This design was run with a modified .lib file in place of the original IHP SG13G2 PDK's. Gate delays, capacitances and power were changed (see the excerpt below), so these are not the results of the original IHP SG13G2. The PDK's .lef, .gds and wire RC files are unchanged.

--- config.mk ---
export PLATFORM = ihp-sg13g2
export DESIGN_NAME = bus_arbiter
export DESIGN_NICKNAME = d
export VERILOG_FILES = /design/src/rtl/bus_arbiter.sv
export SDC_FILE = /design/constraint.sdc
export NUM_CORES = 1
export LEC_CHECK = 0
export BUFFER_PORTS_ARGS = -buffer_cell sg13g2_buf_4
export CAP_MARGIN = 20
export CELL_PAD_IN_SITES_DETAIL_PLACEMENT = 1
export CELL_PAD_IN_SITES_GLOBAL_PLACEMENT = 1
export CORE_UTILIZATION = 42
export CTS_BUF_LIST = sg13g2_buf_4
export CTS_CLUSTER_SIZE = 4
export DETAILED_ROUTE_END_ITERATION = 16
export LIB_FILES = /design/modified/sg13g2_stdcell_typ_1p20V_25C.lib
export PLACE_DENSITY = 0.95
export RECOVER_POWER = 25
export SLEW_MARGIN = 25
export SYNTH_ARGS = -nofsm -noshare
export SYNTH_HDL_FRONTEND = slang
export SYNTH_SLANG_ARGS = --single-unit
export TNS_END_PERCENT = 50
--- constraint.sdc ---
create_clock -name clk -period 3.6 [get_ports clk]
set_input_delay 0.54 -clock clk [delete_from_list [all_inputs] [get_ports clk]]
set_output_delay 0.54 -clock clk [all_outputs]
set_load 0.1 [all_outputs]
--- src/rtl/bus_arbiter.sv ---
// -----------------------------------------------------------------------------
// bus_arbiter
// Two-master round-robin arbiter in front of the CPU-side port of the bus
// interface unit. m0 is the CPU data port and m1 is a secondary master, such as
// a DMA or debug engine.
//
// A grant is held for the whole transaction. The granted master's request
// fields are captured into the downstream s_* registers when the grant is
// made. A watchdog ends the transaction with an error if s_ready_i never
// arrives. Every output is a register.
//
// Ports
//   clk, rst                 clock, asynchronous active-high reset
//   mX_req_i                 request from master X, held until mX_ready_o
//   mX_mem_w_i               write enable from master X (1 = write)
//   mX_addr_i                address from master X
//   mX_data2bus_i            write data from master X
//   mX_data4bus_o            read data to master X, valid with mX_ready_o
//   mX_ready_o               one-cycle completion pulse to master X
//   mX_err_o                 timeout flag, valid with mX_ready_o
//   s_req_o                  downstream request
//   s_mem_w_o                downstream write enable
//   s_addr_o                 downstream address
//   s_data2bus_o             downstream write data
//   s_data4bus_i             downstream read data
//   s_ready_i                downstream completion
// -----------------------------------------------------------------------------
module bus_arbiter #(
    parameter int TIMEOUT = 255,
    parameter int TO_W    = 8
) (
    input  logic        clk,
    input  logic        rst,

    input  logic        m0_req_i,
    input  logic        m0_mem_w_i,
    input  logic [31:0] m0_addr_i,
    input  logic [31:0] m0_data2bus_i,
    output logic [31:0] m0_data4bus_o,
    output logic        m0_ready_o,
    output logic        m0_err_o,

    input  logic        m1_req_i,
    input  logic        m1_mem_w_i,
    input  logic [31:0] m1_addr_i,
    input  logic [31:0] m1_data2bus_i,
    output logic [31:0] m1_data4bus_o,
    output logic        m1_ready_o,
    output logic        m1_err_o,

    output logic        s_req_o,
    output logic        s_mem_w_o,
    output logic [31:0] s_addr_o,
    output logic [31:0] s_data2bus_o,
    input  logic [31:0] s_data4bus_i,
    input  logic        s_ready_i
);

    typedef enum logic [1:0] {
        IDLE = 2'd0,
        BUSY = 2'd1,
        DONE = 2'd2
    } state_t;

    // The last watchdog value that still counts as a normal BUSY cycle.
    localparam logic [TO_W-1:0] WDOG_LAST = TO_W'(TIMEOUT - 1);
    localparam logic [TO_W-1:0] WDOG_ONE  = TO_W'(1);

    state_t          state_r;
    logic            last_grant_r;   // 0 = m0 was served last, 1 = m1
    logic            grant_r;        // owner of the current transaction
    logic [TO_W-1:0] wdog_r;

    logic            s_req_r;
    logic            s_mem_w_r;
    logic [31:0]     s_addr_r;
    logic [31:0]     s_data2bus_r;
    logic [31:0]     m0_data4bus_r;
    logic            m0_ready_r;
    logic            m0_err_r;
    logic [31:0]     m1_data4bus_r;
    logic            m1_ready_r;
    logic            m1_err_r;

    logic            pick_m1_s;

    // Round-robin choice: m1 wins when it requests alone, or on a tie when m0
    // was served last.
    always_comb begin
        pick_m1_s = 1'b0;
        if (m1_req_i && (!m0_req_i || !last_grant_r)) begin
            pick_m1_s = 1'b1;
        end else begin
            pick_m1_s = 1'b0;
        end
    end

    // Arbitration FSM, watchdog and all registered outputs.
    always_ff @(posedge clk or posedge rst) begin
        if (rst) begin
            state_r       <= IDLE;
            last_grant_r  <= 1'b1;
            grant_r       <= 1'b0;
            wdog_r        <= '0;
            s_req_r       <= 1'b0;
            s_mem_w_r     <= 1'b0;
            s_addr_r      <= 32'h0000_0000;
            s_data2bus_r  <= 32'h0000_0000;
            m0_data4bus_r <= 32'h0000_0000;
            m0_ready_r    <= 1'b0;
            m0_err_r      <= 1'b0;
            m1_data4bus_r <= 32'h0000_0000;
            m1_ready_r    <= 1'b0;
            m1_err_r      <= 1'b0;
        end else begin
            case (state_r)
                IDLE: begin
                    m0_ready_r <= 1'b0;
                    m0_err_r   <= 1'b0;
                    m1_ready_r <= 1'b0;
                    m1_err_r   <= 1'b0;
                    if (m0_req_i || m1_req_i) begin
                        grant_r      <= pick_m1_s;
                        last_grant_r <= pick_m1_s;
                        wdog_r       <= '0;
                        s_req_r      <= 1'b1;
                        state_r      <= BUSY;
                        if (pick_m1_s) begin
                            s_mem_w_r    <= m1_mem_w_i;
                            s_addr_r     <= m1_addr_i;
                            s_data2bus_r <= m1_data2bus_i;
                        end else begin
                            s_mem_w_r    <= m0_mem_w_i;
                            s_addr_r     <= m0_addr_i;
                            s_data2bus_r <= m0_data2bus_i;
                        end
                    end else begin
                        state_r <= IDLE;
                    end
                end

                BUSY: begin
                    // A completion beats the watchdog when both happen in the
                    // same cycle.
                    if (s_ready_i) begin
                        s_req_r <= 1'b0;
                        state_r <= DONE;
                        if (grant_r) begin
                            m1_data4bus_r <= s_data4bus_i;
                            m1_ready_r    <= 1'b1;
                            m1_err_r      <= 1'b0;
                        end else begin
                            m0_data4bus_r <= s_data4bus_i;
                            m0_ready_r    <= 1'b1;
                            m0_err_r      <= 1'b0;
                        end
                    end else if (wdog_r == WDOG_LAST) begin
                        s_req_r <= 1'b0;
                        state_r <= DONE;
                        if (grant_r) begin
                            m1_data4bus_r <= 32'h0000_0000;
                            m1_ready_r    <= 1'b1;
                            m1_err_r      <= 1'b1;
                        end else begin
                            m0_data4bus_r <= 32'h0000_0000;
                            m0_ready_r    <= 1'b1;
                            m0_err_r      <= 1'b1;
                        end
                    end else begin
                        wdog_r <= wdog_r + WDOG_ONE;
                    end
                end

                DONE: begin
                    // A dead cycle that gives the requester time to drop req
                    // before the next arbitration.
                    m0_ready_r <= 1'b0;
                    m0_err_r   <= 1'b0;
                    m1_ready_r <= 1'b0;
                    m1_err_r   <= 1'b0;
                    state_r    <= IDLE;
                end

                default: begin
                    s_req_r    <= 1'b0;
                    m0_ready_r <= 1'b0;
                    m0_err_r   <= 1'b0;
                    m1_ready_r <= 1'b0;
                    m1_err_r   <= 1'b0;
                    state_r    <= IDLE;
                end
            endcase
        end
    end

    assign s_req_o       = s_req_r;
    assign s_mem_w_o     = s_mem_w_r;
    assign s_addr_o      = s_addr_r;
    assign s_data2bus_o  = s_data2bus_r;
    assign m0_data4bus_o = m0_data4bus_r;
    assign m0_ready_o    = m0_ready_r;
    assign m0_err_o      = m0_err_r;
    assign m1_data4bus_o = m1_data4bus_r;
    assign m1_ready_o    = m1_ready_r;
    assign m1_err_o      = m1_err_r;

endmodule

--- ihp-sg13g2_excerpts/config.mk ---
# From ihp-sg13g2/config.mk (excerpt)
# The design's config.mk overrides what is set with ?=.
export DONT_USE_CELLS += \
sg13g2_lgcp_1 \
sg13g2_sighold \
sg13g2_slgcp_1 \
sg13g2_dfrbp_2
export IO_PLACER_V ?= Metal2
export IO_PLACER_H ?= Metal3
export MIN_ROUTING_LAYER    ?= Metal2
export MAX_ROUTING_LAYER    ?= Metal5
--- ihp-sg13g2_excerpts/tech.lef ---
# From ihp-sg13g2/lef/sg13g2_tech.lef (excerpt)
LAYER Metal1
  TYPE ROUTING ;
  DIRECTION HORIZONTAL ;
  PITCH 0.42 ;
  WIDTH 0.16 ;
END Metal1
LAYER Metal2
  TYPE ROUTING ;
  DIRECTION VERTICAL ;
  PITCH 0.48 ;
  WIDTH 0.20 ;
END Metal2
LAYER Metal3
  TYPE ROUTING ;
  DIRECTION HORIZONTAL ;
  PITCH 0.42 ;
  WIDTH 0.20 ;
END Metal3
LAYER Metal4
  TYPE ROUTING ;
  DIRECTION VERTICAL ;
  PITCH 0.48 ;
  WIDTH 0.20 ;
END Metal4
LAYER Metal5
  TYPE ROUTING ;
  DIRECTION HORIZONTAL ;
  PITCH 0.42 ;
  WIDTH 0.20 ;
END Metal5
# From ihp-sg13g2/lef/sg13g2_stdcell.lef (excerpt)
SITE CoreSite
  CLASS CORE ;
  SIZE 0.48 BY 3.78 ;
END CoreSite
--- ihp-sg13g2_excerpts/setRC.tcl ---
# From ihp-sg13g2/setRC.tcl (excerpt)
# Resistance in kohm and capacitance in pF, per um of wire. Final timing uses extracted values instead.
set_layer_rc -layer Metal2 -resistance 2.53519E-03 -capacitance 1.69121E-04
set_layer_rc -layer Metal3 -resistance 1.54329E-03 -capacitance 1.82832E-04
set_layer_rc -layer Metal4 -resistance 6.31424E-04 -capacitance 1.66454E-04
set_layer_rc -layer Metal5 -resistance 6.84051E-04 -capacitance 8.57431E-05
set_wire_rc -signal -resistance 2.07259E-03 -capacitance 1.73072E-04
set_wire_rc -clock -resistance 2.48603E-03 -capacitance 1.44812E-04
--- ihp-sg13g2_excerpts/modified/cells.lib ---
/* modified .lib (not the original values) */
/* Excerpt of the modified library that the flow read. Cells: for some kinds of gate, the type with
   the most total area after synthesis. It also covers part of the worst setup path after synthesis.
   Some of that path's arcs have their delay table, with only the index points near the path's slews
   and loads. The other tables are samples, cut to their first index points. Everything else is left
   out. */
/* /design/modified/sg13g2_stdcell_typ_1p20V_25C.lib (modified) */
library (sg13g2_stdcell_typ_1p20V_25C) {
  delay_model : table_lookup;
  capacitive_load_unit (1,pf);
  leakage_power_unit : "1pW";
  time_unit : "1ns";
  voltage_unit : "1V";
  input_threshold_pct_fall : 50;
  input_threshold_pct_rise : 50;
  nom_voltage : 1.2;
  output_threshold_pct_fall : 50;
  output_threshold_pct_rise : 50;
  slew_lower_threshold_pct_fall : 20;
  slew_lower_threshold_pct_rise : 20;
  slew_upper_threshold_pct_fall : 80;
  slew_upper_threshold_pct_rise : 80;
  power_lut_template (POWER_7x7ds1) {
    variable_1 : input_transition_time;
    variable_2 : total_output_net_capacitance;
  }
  lu_table_template (TIMING_DELAY_7x7ds1) {
    variable_1 : input_net_transition;
    variable_2 : total_output_net_capacitance;
  }
  power_lut_template (passive_POWER_7x1ds1) {
    variable_1 : input_transition_time;
  }
  cell (sg13g2_a21oi_1) {
    area : 9.072;
    cell_leakage_power : 72.1205;
    pin (Y) {
      direction : "output";
      function : "!((A1*A2)+B1)";
      max_capacitance : 0.3;
      timing () {
        related_pin : "A1";
        timing_sense : negative_unate;
        timing_type : combinational;
        cell_rise (TIMING_DELAY_7x7ds1) {
          index_1 ("0.0186, 0.0966, 0.174");
          index_2 ("0.001, 0.0234");
          values ( \
            "0.0272079, 0.103648", \
            "0.0421357, 0.122474", \
            "0.0503072, 0.138302" \
          );
        }
      }
    }
    pin (A1) {
      direction : "input";
      capacitance : 0.00283308;
    }
    pin (A2) {
      direction : "input";
      capacitance : 0.00286652;
    }
    pin (B1) {
      direction : "input";
      capacitance : 0.00270559;
    }
  }
  cell (sg13g2_and2_1) {
    area : 9.072;
    cell_leakage_power : 94.9509;
    pin (X) {
      direction : "output";
      function : "(A*B)";
      max_capacitance : 0.3;
      timing () {
        related_pin : "B";
        timing_sense : positive_unate;
        timing_type : combinational;
        cell_rise (TIMING_DELAY_7x7ds1) {
          index_1 ("0.0186, 0.0966");
          index_2 ("0.001, 0.0234, 0.039");
          values ( \
            "0.0552742, 0.108971, 0.142972", \
            "0.07939, 0.133703, 0.167747" \
          );
        }
      }
    }
    pin (A) {
      direction : "input";
      capacitance : 0.00244086;
    }
    pin (B) {
      direction : "input";
      capacitance : 0.00243468;
    }
  }
  cell (sg13g2_buf_1) {
    area : 7.2576;
    cell_leakage_power : 77.2219;
    pin (X) {
      direction : "output";
      function : "A";
      max_capacitance : 0.3;
    }
    pin (A) {
      direction : "input";
      capacitance : 0.00194652;
    }
  }
  cell (sg13g2_buf_2) {
    area : 9.072;
    pin (X) {
      direction : "output";
      function : "A";
      max_capacitance : 0.6;
      timing () {
        related_pin : "A";
        timing_sense : positive_unate;
        timing_type : combinational;
        cell_rise (TIMING_DELAY_7x7ds1) {
          index_1 ("0.0186, 0.0966");
          index_2 ("0.001, 0.0468, 0.078");
          values ( \
            "0.0330803, 0.0744592, 0.100281", \
            "0.05517, 0.0971866, 0.12298" \
          );
        }
      }
    }
    pin (A) {
      direction : "input";
      capacitance : 0.00225256;
    }
  }
  cell (sg13g2_dfrbpq_1) {
    area : 48.9888;
    cell_leakage_power : 280.784;
    pin (Q) {
      direction : "output";
      function : "IQ";
      max_capacitance : 0.3;
      timing () {
        related_pin : "CLK";
        timing_sense : non_unate;
        timing_type : rising_edge;
        cell_rise (TIMING_DELAY_7x7ds1) {
          index_1 ("0.0186, 0.0966");
          index_2 ("0.001, 0.0234, 0.039");
          values ( \
            "0.128176, 0.181676, 0.217195", \
            "0.158984, 0.212956, 0.24857" \
          );
        }
      }
    }
    pin (CLK) {
      direction : "input";
      capacitance : 0.00240962;
      internal_power () {
        rise_power (passive_POWER_7x1ds1) {
          index_1 ("0.0186, 0.0966, 0.174");
          values ( \
            "0.0110468, 0.0106605, 0.0106869" \
          );
        }
      }
    }
    pin (D) {
      direction : "input";
      capacitance : 0.00123507;
    }
    pin (RESET_B) {
      direction : "input";
      capacitance : 0.00442539;
    }
    ff (IQ,IQN) {
      clear : "RESET_B'";
      clocked_on : "CLK";
      next_state : "D";
    }
  }
  cell (sg13g2_inv_1) {
    area : 5.4432;
    cell_leakage_power : 39.062;
    pin (Y) {
      direction : "output";
      function : "!(A)";
      max_capacitance : 0.3;
      timing () {
        related_pin : "A";
        timing_sense : negative_unate;
        timing_type : combinational;
        cell_rise (TIMING_DELAY_7x7ds1) {
          index_1 ("0.0186, 0.0966");
          index_2 ("0.001, 0.0234");
          values ( \
            "0.0150122, 0.0619747", \
            "0.0290784, 0.0929867" \
          );
        }
      }
    }
    pin (A) {
      direction : "input";
      capacitance : 0.00237998;
    }
  }
  cell (sg13g2_mux2_1) {
    area : 18.144;
    cell_leakage_power : 206.925;
    pin (X) {
      direction : "output";
      function : "(!S*A0)+(S*A1)";
      max_capacitance : 0.3;
      timing () {
        related_pin : "A0";
        timing_sense : positive_unate;
        timing_type : combinational;
        cell_rise (TIMING_DELAY_7x7ds1) {
          index_1 ("0.0186, 0.0966");
          index_2 ("0.001, 0.0234");
          values ( \
            "0.0738744, 0.139909", \
            "0.107082, 0.173428" \
          );
        }
      }
    }
    pin (A0) {
      direction : "input";
      capacitance : 0.0025303;
    }
    pin (A1) {
      direction : "input";
      capacitance : 0.002625;
    }
    pin (S) {
      direction : "input";
      capacitance : 0.00459578;
    }
  }
  cell (sg13g2_nand3_1) {
    area : 9.072;
    cell_leakage_power : 75.8508;
    pin (Y) {
      direction : "output";
      function : "!(A*B*C)";
      max_capacitance : 0.3;
      timing () {
        related_pin : "B";
        timing_sense : negative_unate;
        timing_type : combinational;
        cell_fall (TIMING_DELAY_7x7ds1) {
          index_1 ("0.0186, 0.0966");
          index_2 ("0.001, 0.0234");
          values ( \
            "0.0309226, 0.109413", \
            "0.0459945, 0.129378" \
          );
        }
      }
      internal_power () {
        related_pin : "C";
        rise_power (POWER_7x7ds1) {
          index_1 ("0.0186, 0.0966");
          index_2 ("0.001, 0.0234");
          values ( \
            "0.00358569, 0.00360386", \
            "0.003262, 0.00344119" \
          );
        }
      }
    }
    pin (A) {
      direction : "input";
      capacitance : 0.00267819;
    }
    pin (B) {
      direction : "input";
      capacitance : 0.00279883;
    }
    pin (C) {
      direction : "input";
      capacitance : 0.00277063;
    }
  }
  cell (sg13g2_nor3_1) {
    area : 9.072;
    cell_leakage_power : 58.0013;
    pin (Y) {
      direction : "output";
      function : "!(A+B+C)";
      max_capacitance : 0.3;
      timing () {
        related_pin : "A";
        timing_sense : negative_unate;
        timing_type : combinational;
        cell_rise (TIMING_DELAY_7x7ds1) {
          index_1 ("0.0186, 0.0966");
          index_2 ("0.001, 0.0234");
          values ( \
            "0.0706253, 0.253554", \
            "0.0941528, 0.278745" \
          );
        }
      }
    }
    pin (A) {
      direction : "input";
      capacitance : 0.00249911;
    }
    pin (B) {
      direction : "input";
      capacitance : 0.00250848;
    }
    pin (C) {
      direction : "input";
      capacitance : 0.00240597;
    }
  }
  cell (sg13g2_o21ai_1) {
    area : 9.072;
    cell_leakage_power : 93.7136;
    pin (Y) {
      direction : "output";
      function : "!((A1+A2)*B1)";
      max_capacitance : 0.3;
      timing () {
        related_pin : "A1";
        timing_sense : negative_unate;
        timing_type : combinational;
        cell_rise (TIMING_DELAY_7x7ds1) {
          index_1 ("0.0186, 0.0966");
          index_2 ("0.001, 0.0234, 0.039");
          values ( \
            "0.0461206, 0.154303, 0.228379", \
            "0.0657903, 0.176662, 0.250934" \
          );
        }
      }
      internal_power () {
        related_pin : "B1";
        rise_power (POWER_7x7ds1) {
          index_1 ("0.0186, 0.0966");
          index_2 ("0.001, 0.0234");
          values ( \
            "0.00226124, 0.00294696", \
            "0.00205646, 0.00263182" \
          );
        }
      }
    }
    pin (A1) {
      direction : "input";
      capacitance : 0.00266352;
    }
    pin (A2) {
      direction : "input";
      capacitance : 0.00263907;
    }
    pin (B1) {
      direction : "input";
      capacitance : 0.00253561;
    }
  }
  cell (sg13g2_or2_1) {
    area : 9.072;
    pin (X) {
      direction : "output";
      function : "(A+B)";
      max_capacitance : 0.3;
      timing () {
        related_pin : "A";
        timing_sense : positive_unate;
        timing_type : combinational;
        cell_rise (TIMING_DELAY_7x7ds1) {
          index_1 ("0.0186, 0.0966, 0.174");
          index_2 ("0.001, 0.0234");
          values ( \
            "0.0293107, 0.0636173", \
            "0.0486358, 0.0832146", \
            "0.0610984, 0.0961293" \
          );
        }
      }
    }
    pin (A) {
      direction : "input";
      capacitance : 0.00246875;
    }
    pin (B) {
      direction : "input";
      capacitance : 0.00229712;
    }
  }
  cell (sg13g2_or3_1) {
    area : 12.7008;
    cell_leakage_power : 64.6192;
    pin (X) {
      direction : "output";
      function : "(A+B+C)";
      max_capacitance : 0.3;
    }
    pin (A) {
      direction : "input";
      capacitance : 0.00259423;
    }
    pin (B) {
      direction : "input";
      capacitance : 0.00252763;
    }
    pin (C) {
      direction : "input";
      capacitance : 0.00240308;
    }
  }
}
Results with the modified .lib:
### After elaboration in Yosys (flattened, before gate mapping)

Index checks and enable logic that the tools add are counted.

| operators by class | value |
|---|---|
| multiplexer cells | 42 |
| add/sub/neg operators | 1 |
| equal/unequal tests | 9 |
| reductions and logical operators | 15 |
| bitwise logic cells | 2 |

Operators with widths:

| kind | count |
|---|---|
| $mux 32 | 10 |
| $mux 1 | 24 |
| $mux 8 | 3 |
| $pmux 8 s2 | 1 |
| $ne 2x2->1 const B | 5 |
| $reduce_and 3->1 | 3 |
| $add 8x1->8 const B | 1 |
| $eq 8x8->1 const B | 1 |
| $reduce_and 2->1 | 3 |
| $mux 2 | 2 |
| $pmux 2 s2 | 1 |
| $reduce_and 4->1 | 1 |
| $reduce_bool 2->1 | 2 |
| $ne 3x3->1 const B | 1 |
| $pmux 1 s3 | 1 |
| $eq 2x1->1 const B | 1 |
| $eq 2x2->1 const B | 1 |
| $logic_not 1->1 | 2 |
| $logic_not 2->1 | 1 |
| $logic_or 1x1->1 | 2 |
| $not 1->1 | 2 |
| $logic_and 1x1->1 | 1 |

| word-level totals | value |
|---|---|
| input bits | 167 |
| output and inout port bits | 134 |
| logic and storage cells | 83 |
| flip-flop bits (word level) | 146 |

### Depth between registers and ports, before layout

| logic depth | value |
|---|---|
| depth in word-level cells | 5 |
| mapped depth | 9 |
| depth with buffers taken out | 5 |

### Worst setup path after synthesis

Ideal clock, no wire load.

| timing path | value |
|---|---|
| path kind | input to register |
| start point | input m1_req_i |
| end point | register s_data2bus_r[10] (netlist: s_data2bus_o[10]) |
| setup time | 0.094 ns |
| path buffers | 4 |
| stages | 8 |
| arrival | 0.940 ns |
| data required time | 3.506 ns |
| setup slack | 2.567 ns |
| cell sequence | or2_1 buf_1 and2_1 buf_1 buf_2 buf_1 nand3_1 nand3_1 |

| between the ends | value |
|---|---|
| cells in the longest elaborated chain, start to end | 3 |
| elaborated cells between the ends (all ways) | 5 |
| those cells by class | 2 x mux; 3 x reduce/logical |

Ends and longest elaborated chain:

| item | line | source |
|---|---|---|
| start, declared | 43 | `input logic m1_req_i,` |
| $logic_and 1x1->1 | 91 | `if (m1_req_i && (!m0_req_i \|\| !last_grant_r)) begin` |
| $mux 1 | 91 |  |
| $mux 32 | 128 | `if (pick_m1_s) begin` |
| end signal, assigned | 131 | `s_data2bus_r <= m1_data2bus_i;` |
| end signal, assigned | 135 | `s_data2bus_r <= m0_data2bus_i;` |
| end, declared | 77 | `logic [31:0] s_data2bus_r;` |

Parallel ways exist; a longest one is shown, timed or not.
A chain may end at the register's enable or synchronous reset.

### Use of the excerpt's cells after synthesis

Cells by type:

| cell type | count | area of all instances (µm²) |
|---|---|---|
| dfrbpq_1 | 146 | 7152.4 |
| nand3_1 | 134 | 1215.6 |
| o21ai_1 | 71 | 644.1 |
| a21oi_1 | 68 | 616.9 |
| nor3_1 | 65 | 589.7 |
| inv_1 | 103 | 560.6 |
| buf_1 | 55 | 399.2 |
| and2_1 | 6 | 54.4 |
| or3_1 | 3 | 38.1 |
| buf_2 | 3 | 27.2 |
| mux2_1 | 1 | 18.1 |
| or2_1 | 1 | 9.1 |
| types not in the excerpt (17) | 182 | 1779.9 |
| total | 838 | 13105.3 |

### Slew, load and delay along the worst setup path after synthesis

Ideal clock, no wire load.

| start of the path | value |
|---|---|
| path kind | input to register |
| input arrival | 0.5400 ns |

Arcs:

| cell type | timing arc | edges | input transition (ns) | fanout | load capacitance (pF) | arc delay (ns) |
|---|---|---|---|---|---|---|
| or2_1 | A to X | rise to rise | 0.0000 | 1 | 0.0020 | 0.0262 |
| buf_1 | A to X | rise to rise | 0.0098 | 5 | 0.0141 | 0.0497 |
| and2_1 | B to X | rise to rise | 0.0392 | 1 | 0.0020 | 0.0640 |
| buf_1 | A to X | rise to rise | 0.0191 | 5 | 0.0110 | 0.0467 |
| buf_2 | A to X | rise to rise | 0.0321 | 10 | 0.0279 | 0.0613 |
| buf_1 | A to X | rise to rise | 0.0399 | 10 | 0.0290 | 0.0827 |
| nand3_1 | B to Y | rise to fall | 0.0744 | 1 | 0.0027 | 0.0478 |
| nand3_1 | C to Y | fall to rise | 0.0308 | 1 | 0.0012 | 0.0214 |

| at the end point | value |
|---|---|
| arrival | 0.9396 ns |
| data required time | 3.5063 ns |
| setup slack | 2.5666 ns |

Results with the modified .lib:
==> results_dict.tcl <==
set metrics [dict create \
    dp_hpwl_mm 31.5 \
    cts_resized 0 \
    clock_latency_ns 0.21 \
    ys_seq_area_share_pct 54.6 \
    num_io_pins 301 \
    portBuffers 300 \
    clkTransAtPathRegs_ns 0.02 \
    syn_inst 838 \
    yosysUniqueCellTypes 29 \
    top_usage_layer "Metal2" \
    critical_path_arrival_ns 1.36 \
    drc 0 \
    drtIter0Drc 408 \
    crit_chain "dlygate4sd2_1, inv_1, buf_1, buf_1, buf_1, buf_1, buf_1, buf_1" \
    antenna_found_initial 0 \
    maxCapViolations 0 \
    final_cell_mix "buf_4 (345), dfrbpq_1 (146), nand2_1 (137)" \
    coreArea_mm2 0.0306 \
    route.detailed.wl_per_inst_um 32.5 \
    critical_path.max_stage_delay_ns 0.13 \
    drtAntennaViolNets 0 \
    max_slew_margin_pct 89.5 \
    wl_metal2_mm 21.0 \
    hp-class "reg2reg" \
    setup.worst_path.class "in2async" \
    setup_ws_ns 2.32 \
    dp_worst_setup_slack_ns 2.19 \
    fin_util_pct 59.3 \
    dr.pass1.iters 4 \
    gp_congestion 0.639 \
    worst_pin_slew_ns 0.264 \
    worst_clock_skew_ns 0.00576 \
    min_period_ns 1.28 \
    tritoncts "built" \
    grt_pass1_wl_mm 59.7 \
    hold_violations 0 \
    drt-total-wl_mm 40.2 \
    grt-ovfl-total 0 \
    startpoint_type "input port" \
    syn_nets 1005 \
    wl_metal4_mm 1.04 \
    cp.required_ns 3.68 \
    drv_fanout 1 \
    crit_path_top_delay_cell "buf_1" \
    tns_ns 0 \
    path_buf_inv 8 \
    grt_use_metal4_pct 0.336 \
    routed-wl-metal3_mm 18.2 \
    ff2ff_path_depth 8 \
    cts_buffer_depth 3 \
    numCtsBuffers 49 \
    worst_setup_path_end_kind "async pin" \
    dieArea_mm2 0.0448 \
    grtUsagemetal2_pct 29.4 \
    whs_path_depth 2 \
    yosysTopAreaCellShare_pct 54.6 \
    cts_post_setup_buffers_inserted 0 \
    slew_violations 0 \
    area_delta_synth_final_pct 38.7 \
    status "complete, but fails checks" \
    ctsHoldBuffers 0 \
    metal3_usage_pct 18.6 \
    leakage_nw 734 \
    synthTopCellsByArea "dfrbpq_1 (55%), nand3_1 (9.3%), nand2_1 (7.6%)" \
    ys_warn_count 1 \
    finalCritPeriodShare_pct 35.7 \
    first_global_vias 7691 \
    max_freq_mhz 779 \
    die_x_um 212 \
    drive_gt1_share_pct 28.1 \
    ys_ff_latch 146 \
    power_density_mw_per_mm2 518 \
    vias 7361 \
    syn_area_per_cell_um2 15.6 \
    num_antenna_cells 0 \
    taps 0 \
    netlist_area_mm2 0.0131 \
    ir_drop_uv 5720 \
    die_height_um 212 \
    yosysTopAreaCell "dfrbpq_1" \
    h-tree-depth 5 \
    final_common_cell "buf_4" \
    clock-sinks 146 \
    cp_top_family "buffers and inverters" \
    path_depth 8 \
    fin_hold_ws_ns 0.214 \
    violations "max-fanout violations" \
    setup_viol 0 \
    cp_max_fo 8 \
    grt_max_degree 17 \
    worst_path_most_repeated_cell "buf_1" \
    fp-row-count 46 \
    rsz0062_at_grt "no" \
    layout.nets 1392 \
    cts_root_buf "buf_4" \
    track_usage_pct 11.8 \
    vias_per_cell 5.95 \
    initial_core_util_pct 42.8 \
]
[worst register-to-register path: cells and delay by family, from the launching register on]
| kind | cells | stage delay [ns] |
|---|---|---|
| AND/OR/NAND/NOR | 2 | 0.37 |
| buffers and inverters | 4 | 0.34 |
| flip-flops | 1 | 0.18 |
| AO/OA/AOI/OAI | 2 | 0.15 |
[final timing paths]
kind                            startpoint                end  slack, ns
max in group clk                  m1_req_i   s_data2bus_o[17]       2.39
min in group asynchronous              rst       s_addr_o[21]       0.69
worst max register to register   wdog_r[5]  m0_data4bus_o[23]       2.47
worst max-delay path                   rst  m0_data4bus_o[28]       2.32
worst min-delay path            m1_ready_o         m1_ready_o       0.21
worst min register to register  m1_ready_o         m1_ready_o       0.21
[report_power, final]
part	switching [W]	internal, W
clock	0.000412	0.000605
sequential	0.000334	0.00317
combinational	0.00340	0.00149
[registers in the layout, summed over array words and instances (netlist names)]
signal	count
grant_r	1
last_grant_r	1
m0_data4bus_o	32
m0_err_o	1
m0_ready_o	1
m1_data4bus_o	32
m1_err_o	1
m1_ready_o	1
s_addr_o	32
s_data2bus_o	32
s_mem_w_o	1
s_req_o	1
state_r	2
wdog_r	8
[cell usage after synthesis]
cell / n
o21ai_1: 71
inv_4: 1
nor2_1: 1
nor2_2: 1
buf_2: 3
a21oi_1: 68
inv_1: 103
nand2b_1: 3
nor4_1: 3
or3_1: 3
buf_1: 55
nand2_1: 137
nand3b_1: 1
buf_8: 5
nand3_1: 134
a221oi_1: 3
a22oi_1: 2
mux2_1: 1
nand4_1: 5
and4_2: 1
nor3_1: 65
nor2b_1: 3
or2_1: 1
a21o_1: 4
dfrbpq_1: 146
and2_1: 6
and4_1: 2
and3_1: 4
buf_16: 6
[cell families after synthesis]
family                 after synthesis  synth area share, %
AOI/OAI and AO/OA                  148                 10.5
buffers and inverters              173                 10.6
and+or+nand+nor                    370                 24.2
muxes                                1                0.138
DFF                                146                 54.6
[metrics by stage]
step / instance area, µm² / power, W / std cells
after floorplan: 13100 / 0.00685 / 838
after global placement: 17400 / 0.00822 / 1174
after detailed placement: 17400 / 0.00836 / 1174
after CTS: 18200 / 0.00943 / 1237
after global routing: 18200 / 0.00977 / 1237
final: 18200 / 0.00941 / 1237
[layout make-up]
cell class	count	area, µm²
Fill cell	2089	12500
Clock buffer	49	711
Timing Repair Buffer	405	5090
Clock inverter	14	76.2
Inverter	104	572
Multi-Input combinational cell	519	4570
Sequential cell	146	7150
[layer usage]
layer | vias up | part of all wire (%)
Metal1 | 3691 | -
Metal2 | 3519 | 52
Metal3 | 149 | 45
Metal4 | 2 | 2.6
Metal5 | - | 0.0050
Power figures use the tool's default switching activity.
